--- src/rtl/seg_pkg.sv ---
// Shared page encoding, glyph constants and helpers for the 8-digit page scheduler.
package seg_pkg;

    typedef enum logic [1:0] {
        PG_SCORE = 2'd0,
        PG_BEST  = 2'd1,
        PG_TIME  = 2'd2,
        PG_FLASH = 2'd3
    } page_e;

    localparam logic [7:0] GL_S     = 8'h6D;
    localparam logic [7:0] GL_B     = 8'h7C;
    localparam logic [7:0] GL_T     = 8'h78;
    localparam logic [7:0] GL_BLANK = 8'h00;

    // Segment pattern {dp,g,f,e,d,c,b,a} for one BCD digit; dp is never lit.
    function automatic logic [7:0] glyph(input logic [3:0] bcd);
        logic [7:0] g;
        case (bcd)
            4'd0:    g = 8'h3F;
            4'd1:    g = 8'h06;
            4'd2:    g = 8'h5B;
            4'd3:    g = 8'h4F;
            4'd4:    g = 8'h66;
            4'd5:    g = 8'h6D;
            4'd6:    g = 8'h7D;
            4'd7:    g = 8'h07;
            4'd8:    g = 8'h7F;
            4'd9:    g = 8'h6F;
            default: g = GL_BLANK;
        endcase
        return g;
    endfunction

    // Counter width for a modulus; never below one bit so a modulus of 1 stays legal.
    function automatic int unsigned cnt_w(input int unsigned n);
        return (n > 1) ? $clog2(n) : 1;
    endfunction

endpackage

--- src/rtl/bin7_to_bcd3.sv ---
// Combinational 7-bit binary to three BCD digits using shift-and-add-3.
module bin7_to_bcd3 (
    input  logic [6:0] bin_i,
    output logic [3:0] hund_o,
    output logic [3:0] tens_o,
    output logic [3:0] ones_o
);

    logic [11:0] bcd;

    always_comb begin
        bcd = '0;
        for (int i = 6; i >= 0; i--) begin
            if (bcd[3:0]  > 4'd4) bcd[3:0]  = bcd[3:0]  + 4'd3;
            if (bcd[7:4]  > 4'd4) bcd[7:4]  = bcd[7:4]  + 4'd3;
            if (bcd[11:8] > 4'd4) bcd[11:8] = bcd[11:8] + 4'd3;
            bcd = {bcd[10:0], bin_i[i]};
        end
    end

    assign hund_o = bcd[11:8];
    assign tens_o = bcd[7:4];
    assign ones_o = bcd[3:0];

endmodule

--- src/rtl/seg_page_scheduler.sv ---
// Rotates score / best / time pages onto a multiplexed 8-digit display; a flash page
// overrides rotation after a new best score. All page state changes only at frame boundaries.
//
//  state    | meaning
//  PG_SCORE | current score, glyph S
//  PG_BEST  | best score, glyph b (only while game_over)
//  PG_TIME  | remaining seconds, glyph t
//  PG_FLASH | current score with glyph S, blinking, for FLASH_FRAMES frames
module seg_page_scheduler
    import seg_pkg::*;
#(
    parameter int unsigned SCAN_DIV     = 10000,
    parameter int unsigned DWELL_FRAMES = 250,
    parameter int unsigned FLASH_FRAMES = 500,
    parameter int unsigned BLINK_FRAMES = 60
) (
    input  logic       clk,
    input  logic       nRST,
    input  logic [6:0] score,
    input  logic [6:0] best_score,
    input  logic [6:0] time_left,
    input  logic       game_over,
    input  logic       flash_req,
    output logic [7:0] SEG_COM,
    output logic [7:0] SEG_DATA,
    output logic [1:0] page
);

    localparam int unsigned PW = cnt_w(SCAN_DIV);
    localparam int unsigned DW = cnt_w(DWELL_FRAMES);
    localparam int unsigned FW = cnt_w(FLASH_FRAMES);
    localparam int unsigned BW = cnt_w(BLINK_FRAMES);

    localparam logic [PW-1:0] PRE_TC   = PW'(SCAN_DIV - 1);
    localparam logic [DW-1:0] DWELL_TC = DW'(DWELL_FRAMES - 1);
    localparam logic [FW-1:0] FLASH_TC = FW'(FLASH_FRAMES - 1);
    localparam logic [BW-1:0] BLINK_TC = BW'(BLINK_FRAMES - 1);

    logic [PW-1:0] presc_q, presc_d;
    logic [2:0]    digit_q, digit_d;
    page_e         page_q, page_d;
    logic [DW-1:0] dwell_q, dwell_d;
    logic [FW-1:0] flash_q, flash_d;
    logic [BW-1:0] blink_q, blink_d;
    logic          blink_ph_q, blink_ph_d;
    logic          pend_q, pend_d;
    logic [6:0]    snap_q, snap_d;
    logic [7:0]    seg_com_q, seg_com_d;
    logic [7:0]    seg_data_q, seg_data_d;

    logic          tick, frame_end, flash_now;
    logic [3:0]    hund, tens, ones;
    logic [7:0]    digit_glyph;

    bin7_to_bcd3 u_bcd (
        .bin_i  (snap_q),
        .hund_o (hund),
        .tens_o (tens),
        .ones_o (ones)
    );

    always_comb begin
        tick       = (presc_q == PRE_TC);
        frame_end  = tick && (digit_q == 3'd7);
        presc_d    = tick ? '0 : presc_q + PW'(1);
        digit_d    = tick ? digit_q + 3'd1 : digit_q;

        digit_glyph = GL_BLANK;
        case (digit_q)
            3'd7: digit_glyph = (page_q == PG_BEST) ? GL_B :
                                (page_q == PG_TIME) ? GL_T : GL_S;
            3'd2: if (hund != 4'd0) digit_glyph = glyph(hund);
            3'd1: if (hund != 4'd0 || tens != 4'd0) digit_glyph = glyph(tens);
            3'd0: digit_glyph = glyph(ones);
            default: digit_glyph = GL_BLANK;
        endcase
        if (page_q == PG_FLASH && blink_ph_q) digit_glyph = GL_BLANK;

        seg_com_d  = tick ? ~(8'd1 << digit_q) : seg_com_q;
        seg_data_d = tick ? digit_glyph : seg_data_q;
    end

    // Page FSM: evaluated only on the tick that ends digit 7, so a frame never tears.
    always_comb begin
        page_d     = page_q;
        dwell_d    = dwell_q;
        flash_d    = flash_q;
        blink_d    = blink_q;
        blink_ph_d = blink_ph_q;
        snap_d     = snap_q;
        flash_now  = pend_q | flash_req;
        pend_d     = flash_now;

        if (frame_end) begin
            pend_d = 1'b0;
            if (flash_now) begin
                page_d     = PG_FLASH;
                flash_d    = '0;
                blink_d    = '0;
                blink_ph_d = 1'b0;
            end else begin
                case (page_q)
                    PG_SCORE: if (dwell_q == DWELL_TC) page_d = game_over ? PG_BEST : PG_TIME;
                    PG_BEST: begin
                        if (!game_over)                page_d = PG_SCORE;
                        else if (dwell_q == DWELL_TC)  page_d = PG_TIME;
                    end
                    PG_TIME:  if (dwell_q == DWELL_TC) page_d = PG_SCORE;
                    PG_FLASH: begin
                        if (flash_q == FLASH_TC) begin
                            page_d = PG_SCORE;
                        end else begin
                            flash_d = flash_q + FW'(1);
                            if (blink_q == BLINK_TC) begin
                                blink_d    = '0;
                                blink_ph_d = ~blink_ph_q;
                            end else begin
                                blink_d = blink_q + BW'(1);
                            end
                        end
                    end
                    default: page_d = PG_SCORE;
                endcase
            end

            if (flash_now || page_d != page_q) dwell_d = '0;
            else if (page_q != PG_FLASH)       dwell_d = dwell_q + DW'(1);

            case (page_d)
                PG_BEST: snap_d = best_score;
                PG_TIME: snap_d = time_left;
                default: snap_d = score;
            endcase
        end
    end

    always_ff @(posedge clk or negedge nRST) begin
        if (!nRST) begin
            presc_q    <= '0;
            digit_q    <= '0;
            page_q     <= PG_SCORE;
            dwell_q    <= '0;
            flash_q    <= '0;
            blink_q    <= '0;
            blink_ph_q <= 1'b0;
            pend_q     <= 1'b0;
            snap_q     <= '0;
            seg_com_q  <= 8'hFF;
            seg_data_q <= 8'h00;
        end else begin
            presc_q    <= presc_d;
            digit_q    <= digit_d;
            page_q     <= page_d;
            dwell_q    <= dwell_d;
            flash_q    <= flash_d;
            blink_q    <= blink_d;
            blink_ph_q <= blink_ph_d;
            pend_q     <= pend_d;
            snap_q     <= snap_d;
            seg_com_q  <= seg_com_d;
            seg_data_q <= seg_data_d;
        end
    end

    assign SEG_COM  = seg_com_q;
    assign SEG_DATA = seg_data_q;
    assign page     = page_q;

endmodule

--- config.mk ---
export PLATFORM = asap7
export DESIGN_NAME = seg_page_scheduler
export DESIGN_NICKNAME = d
export VERILOG_FILES = /design/src/rtl/seg_pkg.sv /design/src/rtl/bin7_to_bcd3.sv /design/src/rtl/seg_page_scheduler.sv
export SDC_FILE = /design/constraint.sdc
export NUM_CORES = 1
export LEC_CHECK = 0
export BUFFER_PORTS_ARGS = -buffer_cell BUFx2_ASAP7_75t_R
export CAP_MARGIN = 20
export CORE_UTILIZATION = 60
export CORNER = TC
export DETAILED_ROUTE_END_ITERATION = 6
export PLACE_DENSITY_LB_ADDON = 0.3
export SYNTH_ARGS = -nofsm -noshare
export SYNTH_HDL_FRONTEND = slang
export SYNTH_SLANG_ARGS = --single-unit
--- constraint.sdc ---
# times in ps, capacitances in fF
create_clock -name clk -period 970 [get_ports clk]
set_input_delay 0 -clock clk [delete_from_list [all_inputs] [get_ports clk]]
set_output_delay 0 -clock clk [all_outputs]
set_load 5 [all_outputs]
==> Word-level counts from Yosys, hierarchy flattened <==
Memory sizes are Yosys's and may differ from the RTL's.
Index checks and enable logic that the tools add are counted.
{ "word_totals": {"out_inout_bits": 18, "mem_count": 3, "reg_bits": 67, "mem_bits_ro": 336, "in_bits": 25, "elab_cells": 97} }
{ "classes": {"shifts": 1, "order_cmp": 5, "n_reduce_logical": 13, "muxes": 36, "n_bitwise": 3, "eq_ne": 15, "addsub": 10} }
{ "memory_table": {"columns": ["memory", "depth", "word_bits", "rd", "rd_ports_with_merged_regs", "wr", "line", "source"], "rows": [
  ["(name not given)", 16, 7, 1, 0, 0, "seg_pkg.sv:19", "case (bcd)"],
  ["(name not given)", 16, 7, 1, 0, 0, "seg_pkg.sv:19", null],
  ["(name not given)", 16, 7, 1, 0, 0, "seg_pkg.sv:19", null]
]} }
{ "ops": {"columns": ["cell", "count"], "rows": [
  ["2-to-1 mux 8 bit", 5],
  ["one-hot mux 8 bit (4 select lines)", 1],
  ["2-to-1 mux 9 bit", 3],
  ["2-to-1 mux 6 bit", 4],
  ["2-to-1 mux 4 bit", 5],
  ["2-to-1 mux 2 bit", 8],
  ["adder 14 x 1 -> 14 bit (second input constant)", 1],
  ["equality test 14 bit (second input constant)", 1],
  ["2-to-1 mux 14 bit", 1],
  ["one-hot mux 7 bit (2 select lines)", 1],
  ["adder 4 x 2 -> 4 bit (second input constant)", 3],
  ["> comparator 4 x 3 -> 1 bit (second input constant)", 3],
  ["2-to-1 mux 5 bit", 2],
  ["adder 9 x 1 -> 9 bit (second input constant)", 1],
  ["equality test 9 bit (second input constant)", 1],
  ["adder 3 x 2 -> 4 bit (second input constant)", 2],
  ["adder 8 x 1 -> 8 bit (second input constant)", 1],
  ["equality test 8 bit (second input constant)", 1],
  ["inverter 8 bit", 1],
  ["one-hot mux 2 bit (4 select lines)", 1],
  ["<< shifter 1 x 3 -> 8 bit (first input constant)", 1],
  ["adder 6 x 1 -> 6 bit (second input constant)", 1],
  ["equality test 2 bit (second input constant)", 3],
  ["equality test 6 bit (second input constant)", 1],
  ["other kinds (20)", 31]
]} }

==> Depth between registers and ports, before layout <==
Gate-level depths: netlist of the first run.
{ "logic_depth": {"ltp_word": 13, "depth_mapped": 9, "ltp_nobuf": 7} }

==> By module <==
Synthesis of the first run repeated with hierarchy kept, for this count alone.
{ "unflattened": {"hier_cells": 516, "area_unflattened_um2": 68.278} }
{ "modules_own_cells": {"columns": ["mod", "area_per_inst_um2", "seq_area_each_um2", "cells_per_inst", "n_inst"], "rows": [
  ["seg_page_scheduler", 59.049, 25.019, 425, 1],
  ["bin7_to_bcd3", 9.229, 0.000, 91, 1]
]} }

==> Worst setup path after synthesis of the first run <==
No wires, ideal clock.
{ "synth_timing": {"path_kind": "register to register", "start": "reg presc_q[0]", "end": "reg blink_q[3]", "t_arrival_ps": 385.5, "synth_period_minus_slack_ps": 406.3, "path_slack_ps": 563.7, "required_ps": 949.2, "n_path_buf": 1, "path_stages_with_launch": 9, "setup_ps": 20.8, "path_cell_list": "DFFASRHQNx1 -> OR4x1 -> OR4x1 -> OR3x1 -> OR2x2 -> BUFx2 -> OR4x1 -> XOR2x2 -> AND3x1"} }
{ "synth_via": {"elab_chain_cells": 3} }
{ "synth_rtl": {"columns": ["item", "line", "source"], "rows": [
  ["from (decl)", "seg_page_scheduler.sv:39", "logic [PW-1:0] presc_q, presc_d;"],
  ["from (signal assigned)", "seg_page_scheduler.sv:151", "presc_q <= presc_d;"],
  ["equality test 14 bit", "seg_page_scheduler.sv:63", "tick = (presc_q == PRE_TC);"],
  ["logical AND 1 bit", "seg_page_scheduler.sv:64", "frame_end = tick && (digit_q == 3'd7);"],
  ["AND reduction 3 bit (no line)", null, null],
  ["to (signal assigned)", "seg_page_scheduler.sv:156", "blink_q <= blink_d;"],
  ["to (decl)", "seg_page_scheduler.sv:44", "logic [BW-1:0] blink_q, blink_d;"]
]} }
No other way between the ends.
A chain may end at the register's enable or synchronous reset.

==> Worst setup path in the final report of the first run <==
Ends and elaborated chain as after synthesis.

==> flow_metrics.tcl, run 1 <==
set metrics [dict create \
    status "finished, violations left" \
    violations "negative hold slack" \
    async_reset_ff_share_pct 100 \
    grt_max_degree 67 \
    pin_count 43 \
    rsz0062_at_grt "no" \
    dp_hpwl_um 958 \
    drc 0 \
    tightest_slew_ps 221 \
    critPathCaptureType "flip-flop" \
    p_leak_uw 0.0595 \
    clock_sinks 66 \
    synthXorXnorAreaFrac_pct 5.20 \
    die_width_um 12.6 \
    grt.total_usage_pct 10.5 \
    worstSetupStartpointType "flip-flop" \
    syn_inst 509 \
    drv_slew 0 \
    cts.path.max_buffers 2 \
    yosysWarnings 1 \
    ys_seq_elements 66 \
    maxCapViolCount 0 \
    cts_buffers 9 \
    synth_area_per_cell_um2 0.133 \
    first_pass_iters 4 \
    p_per_area_nw_per_um2 1520 \
    ant_nets 0 \
    finalCriticalPeriod_ps 454 \
    core-area_um2 111 \
    m4_length_um 155 \
    clkLatencyLatePin_ps 64 \
    initial_core_util_pct 60.9 \
    hold_class "in -> async" \
    numPortBuffers 41 \
    max_freq_mhz 2200 \
    arrival_ps 501 \
    cts_tree "built" \
    finClkSkew_ps 6.74 \
    synth_comb_area_leader "simple AND/OR/NAND/NOR gates" \
    synth-simple-area-share_pct 25.8 \
    worstPathRequired_ps 1017 \
    syn_area_um2 67.8 \
    ys_types 37 \
    yosysSeqAreaShare_pct 36.9 \
    syn2layout_area_growth_pct 14.8 \
    vias 5344 \
    setup_viol 0 \
    synth_compound_area_share_pct 25.1 \
    wl_m2_um 465 \
    postCtsSetupBuffers 0 \
    ctsHoldBuffers 38 \
    cts_max_level 3 \
    critPathMaxFanout 16 \
    gp_congestion 0.579 \
    cts.root.buffer_cell "BUFx2" \
    synth_ff_type "DFFASRHQNx1" \
    wl_m3_um 719 \
    path_clk_slew_ps 31 \
    drt_iter0_drc 205 \
    grt_pass1_wl_mm 2.26 \
    grt-ovfl-total 0 \
    wirelength_mm 1.36 \
    cts_resized 0 \
    drive_gt1_share_pct 34.3 \
    nets 661 \
    chipHeight_um 12.6 \
    finalCritPeriodShare_pct 46.8 \
    synth-adder-area-share_pct 0.387 \
    worst_hold_slack_ps -7.15 \
    n_antenna_cell 0 \
    dp_slack_ps 524 \
    finalHoldViolCount 6 \
    worst_slack_ps 516 \
    worstSetupPathType "reg -> reg" \
    via_per_inst 7.43 \
    ir_drop_mv 0.889 \
    grt_pass1_vias 4776 \
    die-area_um2 160 \
    tns_ps 0 \
    slew_headroom_pct 30.8 \
    detail_route.wl_per_cell_um 1.90 \
    rows 39 \
]
[flip-flops by register name, summed over array words and instances (netlist names), 2 cells and up]
register / flops
presc_q: 14
dwell_q: 8
snap_q: 7
blink_q: 6
page: 2
SEG_COM: 8
digit_q: 3
SEG_DATA: 7
flash_q: 9
[cells by family (layout without fill, tap and decap cells)]
group,count (synthesis),in the layout
flip-flops,66,66
other,2,67
adder cells (fa/ha/maj),2,2
buffers and inverters,79,146
XOR/XNOR,22,22
AO/OA/AOI/OAI,147,147
AND/OR/NAND/NOR,191,191
[area by class of cell]
| type | count | area (um^2) |
|---|---|---|
| Timing Repair Buffer | 81 | 5.92 |
| Tie cell | 67 | 2.93 |
| Tap cell | 78 | 2.27 |
| Clock inverter | 2 | 0.146 |
| Sequential cell | 66 | 25.0 |
| Fill cell | 597 | 33.6 |
| Inverter | 49 | 2.14 |
| Clock buffer | 14 | 1.12 |
| Multi-Input combinational cell | 362 | 38.3 |
[path summary, 6_finish.rpt]
kind,from,to,slack (ps),depth (start not counted)
max in group asynchronous,nRST,SEG_COM[4],869,3
max,presc_q[0],blink_q[3],516,7
min,nRST,dwell_q[3],-7,3
min in group clk,game_over,page[1],5,5
max reg2reg,presc_q[0],blink_q[3],516,7
min reg2reg,presc_q[0],presc_q[0],62,0
[power breakdown]
group          internal, uW  switching (uW)
clock network          17.5            27.3
registers              47.0            2.76
logic                  11.6            12.2
[cells in the final DEF, fill, tap and decap left out, types with 2 or more instances in the layout]
master / synthesis / routed
AOI21x1: 9 / 9
OA31x2: 3 / 3
DFFASRHQNx1: 66 / 66
TIEHIx1: 1 / 66
AO21x1: 43 / 43
AND2x2: 36 / 36
OA21x2: 31 / 31
AND3x1: 26 / 26
NOR2x1: 17 / 17
OAI21x1: 16 / 16
OR5x1: 8 / 8
OR3x1: 36 / 36
OA211x2: 4 / 4
AO222x2: 3 / 3
AO32x1: 10 / 10
AO221x1: 11 / 11
INVx3: 0 / 2
XOR2x2: 14 / 14
OR2x2: 18 / 18
MAJx2: 2 / 2
AND4x1: 6 / 6
NOR3x1: 2 / 2
INVx1: 49 / 49
BUFx2: 29 / 93
OR4x1: 16 / 16
AND5x1: 3 / 3
AO22x1: 6 / 6
XNOR2x2: 8 / 8
AOI211x1: 5 / 5
NAND2x1: 23 / 23
[synthesized netlist by cell type (6+ instances only)]
cell type	count	area share, %
AO32x1	10	1.7
AOI21x1	9	1.5
BUFx2	29	3.1
AO221x1	11	2.4
AND4x1	6	0.90
XNOR2x2	8	1.9
AND3x1	26	3.4
NAND2x1	23	3.0
AO22x1	6	1.2
NOR2x1	17	2.2
OR3x1	36	4.6
OR5x1	8	1.4
AO21x1	43	5.5
INVx1	49	3.2
OA21x2	31	4.7
OR4x1	16	2.4
OR2x2	18	2.3
XOR2x2	14	3.3
DFFASRHQNx1	66	37
AND2x2	36	4.6
OAI21x1	16	2.8
[critical path, cell delays in order (launching register included)]
cell	delay, ps
DFFASRHQNx1	81
OR4x1	61
OR4x1	57
OR3x1	72
OR2x2	52
OR4x1	48
XOR2x2	37
AND3x1	24
[per-stage QoR]
stage / power (uW) / area, um^2 / util [%] / hold slack, ps / instances
floorplan: 68.4 / 70.7 / - / -26.7 / 574
global placement: 72.3 / 73.8 / 66.2 / 30.6 / 664
detailed placement: 72.6 / 73.8 / 66.2 / 30.3 / 664
CTS: 118 / 77.8 / 69.8 / 0.485 / 718
global route: 122 / 77.9 / 69.9 / 1.45 / 719
finish: 118 / 77.9 / 69.9 / -7.15 / 719
[metal layers]
| metal | share of wire (%) | track usage, % | vias up |
|---|---|---|---|
| M4 | 11 | 2.59 | 32 |
| M5 | 1.6 | 2.19 | 0 |
| M3 | 53 | 21.9 | 388 |
| M7 | 0 | 0 | - |
| M6 | 0 | 0 | 0 |
| M1 | - | - | 2006 |
| M2 | 34 | 24.4 | 2918 |
Power figures use the tool's default switching activity.
==> run 2: changes to the inputs <==
Settings changed: ABC_AREA set to 1.
Clock period 970 ps to 420 ps, I/O delays scaled along.
==> flow_metrics.tcl, run 2 <==
set metrics [dict create \
    finalHoldViolCount 0 \
    cts_buffers 9 \
    yosysWarnings 1 \
    grt_max_degree 31 \
    numPortBuffers 41 \
    setup_viol 7 \
    ys_types 37 \
    arrival_ps 501 \
    synth.most_common_cell "INVx1" \
    p_leak_uw 0.0779 \
    chipHeight_um 12.6 \
    wl_m3_um 769 \
    synth_top_area_cell "DFFASRHQNx1" \
    worst_slack_ps -32.7 \
    largest_reg_flops 14 \
    power.switching_uw 99.7 \
    power_frac_comb_pct 11.5 \
    n_antenna_cell 0 \
    via_per_inst 6.49 \
    violations "negative setup slack" \
    cts.path.max_buffers 2 \
    wirelength_mm 1.42 \
    worstRegToRegCells 15 \
    finalCritPeriodShare_pct 108 \
    cpPeakStageDelay_ps 80 \
    hold_class "in -> reg" \
    critPathMaxFanout 6 \
    cpMaxStageDelayCell "DFFASRHQNx1" \
    synth_ff_type "DFFASRHQNx1" \
    reg_top3 "presc_q (14), flash_q (9)" \
    slew_headroom_pct 56.2 \
    rrSetupSlack_ps -33 \
    maxCapViolCount 0 \
    yosys-top-cells-count "INVx1, DFFASRHQNx1, NAND2x1" \
    final_area_um2 84.9 \
    syn2layout_area_growth_pct 27.0 \
    wl_m2_um 462 \
    reg2reg_to "SEG_DATA[5]" \
    critPathCaptureType "flip-flop" \
    place_area_um2 77.9 \
    synth_area_per_cell_um2 0.126 \
    yosysSeqAreaShare_pct 37.4 \
    async_reset_ff_share_pct 100 \
    syn_area_um2 66.8 \
    cpLargestDelayFamily "compound AO/OA/AOI/OAI gates" \
    initial_core_util_pct 62.2 \
    gp_congestion 0.551 \
    rows 38 \
    grt-ovfl-total 0 \
    ys_seq_elements 66 \
    clkLatencyLatePin_ps 70 \
    die_width_um 12.6 \
    ir_drop_mv 1.92 \
    cp_cell_sequence "BUFx3, OAI21x1, AOI21x1, OAI21x1, XOR2x2, AO21x1, NAND2x1, AOI21x1, AOI21x1, NAND2x2, NAND2x2, AOI21x1, NAND2x1, AOI21x1, OAI21x1" \
    largest_register "presc_q" \
    worstPathRequired_ps 468 \
    drc 0 \
    cp_common_cell "AOI21x1" \
    pin_count 43 \
    p_per_area_nw_per_um2 3230 \
    final_common_cell "BUFx2" \
    hold_depth 6 \
    swShare_pct 36.4 \
    tightest_slew_ps 140 \
    grt_pass1_vias 5029 \
    first_pass_iters 4 \
    finalCriticalPeriod_ps 453 \
    die-area_um2 158 \
    core-area_um2 107 \
    grt_pass1_wl_mm 2.31 \
    max_freq_mhz 2210 \
    worstSetupStartpointType "flip-flop" \
    p_int_uw 174 \
    pwr-share-clk_pct 44.0 \
    ys_top_cells_by_area "DFFASRHQNx1, NAND2x1, NOR2x1" \
    cts_tree "built" \
    ant_nets 0 \
    clock_sinks 66 \
    final_cell_mix "BUFx2, INVx1, DFFASRHQNx1, TIEHIx1, NAND2x1" \
    path_clk_slew_ps 46 \
    cts.root.buffer_cell "BUFx2" \
    worstReg2RegStart "snap_q[6]" \
    syn_inst 529 \
    status "finished, violations left" \
    rsz0062_at_grt "yes" \
    drive_gt1_share_pct 31.7 \
    detail_route.wl_per_cell_um 1.71 \
    dp_hpwl_um 952 \
    cts_max_level 3 \
    seqPwrFrac_pct 44.5 \
    yosys.area.top_type_share_pct 37.4 \
    worstSetupPathType "reg -> reg" \
    drv_slew 0 \
    nets 773 \
    finClkSkew_ps 9.68 \
    grt.total_usage_pct 10.9 \
    path_buf_inv 1 \
    m4_length_um 154 \
    worstHoldStart "best_score[5]" \
    drt_iter0_drc 86 \
    vias 5384 \
    min_to "snap_q[5]" \
    utilization_pct 79.0 \
]
-- run 2: area by class of cell --
class,count,area [um^2]
Sequential cell,66,25.0
Tap cell,76,2.22
Multi-Input combinational cell,348,36.5
Timing Repair Buffer,152,12.1
Inverter,104,4.72
Fill cell,470,22.6
Tie cell,67,2.93
Clock inverter,6,0.598
Clock buffer,10,0.860
-- run 2: what timing repair did --
item / 4_1_cts / 5_1_grt
hold buffers: 51 / 0
gates cloned: 0 / 0
pin swaps: 17 / 19
endpoints found under the setup margin: 7 / 12
endpoints found under the hold margin: 48 / 0
resized for setup: 2 / 4
setup buffers: 8 / 10
-- run 2: stage by stage --
| step | instances | TNS (ps) | total power (uW) | setup WS [ps] | hold WS (ps) |
|---|---|---|---|---|---|
| finish | 829 | -204 | 274 | -32.7 | 2.28 |
| global route | 829 | -297 | 282 | -45.1 | -0.00371 |
| floorplan | 594 | -102 | 140 | -19.3 | -26.7 |
| CTS | 819 | -139 | 271 | -22.7 | 0.463 |
| global placement | 744 | -57.6 | 150 | -11.9 | 27.2 |
| detailed placement | 744 | -116 | 150 | -20.2 | 28.0 |
-- run 2: kinds of logic (layout without fill, tap and decap cells) --
logic type,Yosys count,in the layout,share of synthesized area (%)
AO/OA/AOI/OAI,118,118,20.1
XOR/XNOR,22,22,5.30
buffers and inverters,113,272,8.20
AND/OR/NAND/NOR,208,208,28.8
flip-flops,66,66,37.4
other,2,67,0.131
-- run 2: routing by layer --
metal,part of all wire [%],global-route usage (%)
M6,0,0
M2,33,23.2
M4,11,3.30
M5,2.4,2.37
M7,0,0
M3,54,24.0
-- run 2: worst max path at each step --
| stage | from | end | cells past startpoint |
|---|---|---|---|
| 2_1_floorplan | snap_q[6] | SEG_DATA[5] | 14 |
| 3_3_place_gp | snap_q[5] | SEG_DATA[3] | 16 |
| 3_5_place_dp | snap_q[5] | SEG_DATA[5] | 14 |
| 4_1_cts | snap_q[5] | SEG_DATA[5] | 16 |
| 5_1_grt | snap_q[6] | SEG_DATA[5] | 15 |
| 6_report | snap_q[6] | SEG_DATA[5] | 15 |
-- run 2: power by group through the flow --
stage	clock network [uW]	registers [uW]	logic [uW]
finish	120	122	31.6
detailed placement	0	126	23.9
CTS	119	122	29.6
global placement	0	126	23.4
global route	126	122	33.2
floorplan	0	127	12.8
-- run 2: tightest hold or removal path: stages --
cell	delay [ps]
BUFx2	15
NAND2x1	11
AND3x1	24
BUFx2	18
AOI22x1	8
BUFx2	18
==> run 3: changes to the inputs <==
Settings changed: ABC_AREA 1 to unset, GPL_ROUTABILITY_DRIVEN set to 1.
==> flow_metrics.tcl, run 3 (synthesized netlist as in run 1, its figures left out) <==
set metrics [dict create \
    dp_slack_ps 23.7 \
    grt.total_usage_pct 10.7 \
    grt_pass1_wl_mm 2.28 \
    dp_hpwl_um 990 \
    rows 39 \
    via_per_inst 7.39 \
    finalCriticalPeriod_ps 404 \
    numPortBuffers 41 \
    die-area_um2 160 \
    initial_core_util_pct 60.9 \
    status "complete, no violations" \
    vias 5446 \
    max_freq_mhz 2470 \
    ant_nets 0 \
    drc 0 \
    worstSetupPathType "reg -> reg" \
    reg_top3 "presc_q (14), flash_q (9)" \
    tightest_slew_ps 150 \
    grt_max_degree 33 \
    finalCritPeriodShare_pct 96.3 \
    cts.path.max_buffers 2 \
    gp_congestion 0.577 \
    first_pass_iters 6 \
    hold_class "in -> async" \
    chipHeight_um 12.6 \
    worst_hold_slack_ps 3.08 \
    cts.root.buffer_cell "BUFx2" \
    p_leak_uw 0.0623 \
    slew_headroom_pct 53.1 \
    final_cells 737 \
    pwr-share-clk_pct 40.3 \
    wirelength_mm 1.40 \
    maxCapViolCount 0 \
    rsz0062_at_grt "no" \
    die_width_um 12.6 \
    nets 680 \
    arrival_ps 453 \
    core-area_um2 111 \
    drive_gt1_share_pct 36.1 \
    path_clk_slew_ps 31 \
    clock_sinks 66 \
    p_per_area_nw_per_um2 3610 \
    cts_buffers 9 \
    p_int_uw 189 \
    largest_register "presc_q" \
    worstSetupStartpointType "flip-flop" \
    setup_viol 0 \
    final_common_cell "BUFx2" \
    power_frac_comb_pct 21.5 \
    finClkSkew_ps 6.71 \
    clkLatencyLatePin_ps 64 \
    tns_ps 0 \
    seqPwrFrac_pct 38.2 \
    cts_tree "built" \
    grt_pass1_vias 4967 \
    syn2layout_area_growth_pct 17.4 \
    finalHoldViolCount 0 \
    largest_reg_flops 14 \
    regArea_um2 25.0 \
    p_total_uw 288 \
    rrSetupSlack_ps 16 \
    critPathMaxFanout 6 \
    swShare_pct 34.1 \
    power.switching_uw 98.0 \
    cts_resized 0 \
    detail_route.wl_per_cell_um 1.89 \
    critPathCaptureType "flip-flop" \
    cts_max_level 3 \
    pin_count 43 \
    fill_cells 611 \
    multi_input_area_um2 38.3 \
    n_antenna_cell 0 \
    drt_iter0_drc 197 \
    ir_drop_mv 2.06 \
    dp.cells 678 \
    drv_slew 0 \
    final_cell_mix "BUFx2, DFFASRHQNx1, TIEHIx1" \
    worst_slack_ps 15.5 \
    grt-ovfl-total 0 \
    worstPathRequired_ps 469 \
]
run 3: through the flow:
step | util [%] | area [um^2]
after floorplan | - | 70.7
after global placement | 67.3 | 75.0
after detailed placement | 67.3 | 75.0
after CTS | 71.3 | 79.5
after global routing | 71.5 | 79.6
final | 71.5 | 79.6
run 3: repair_timing:
item	in CTS	in global routing
setup buffers	0	0
endpoints found under the hold margin	43	2
hold buffers	42	2
run 3: final cells by class:
class                   count  area share [%]
well taps                  78            2.86
repair buffers            100            9.43
flip-flops and latches     66            31.4
multi-input cells         362            48.1
inverters                  49            2.69
clock inverters             1           0.110
tie cells                  67            3.68
clock buffers              14            1.70
run 3: final timing paths:
path / start / end / cells past startpoint
min in group clk: score[6] / snap_q[6] / 5
max: presc_q[1] / blink_ph_q / 7
max reg2reg: presc_q[1] / blink_ph_q / 7
min: nRST / SEG_COM[1] / 5
min reg2reg: SEG_DATA[1] / SEG_DATA[1] / 2
max in group asynchronous: nRST / snap_q[1] / 5
run 3: routing by layer:
layer	wire (um)	vias to the layer above	global-route usage [%]	part of all wire (%)
M3	719	397	22.4	52
M5	19	0	2.04	1.4
M2	494	2982	24.5	35
M7	0	-	0	0
M6	0	0	0	0
M1	-	2043	-	-
M4	161	24	2.98	12
run 3: power by group through the flow:
stage	logic (uW)	registers, uW	clock network (uW)
after global routing	64.8	110	123
after floorplan	44.6	113	0
after CTS	60.3	110	117
after detailed placement	54.9	114	0
final	61.7	110	116
after global placement	54.4	114	0
run 3: critical path, cell delays in order (launching register included):
cell	delay (ps)
DFFASRHQNx1	78
OR4x1	60
OR4x1	50
OR3x1	39
OR4x1	55
OR5x1	65
NOR3x1	18
OR2x2	22
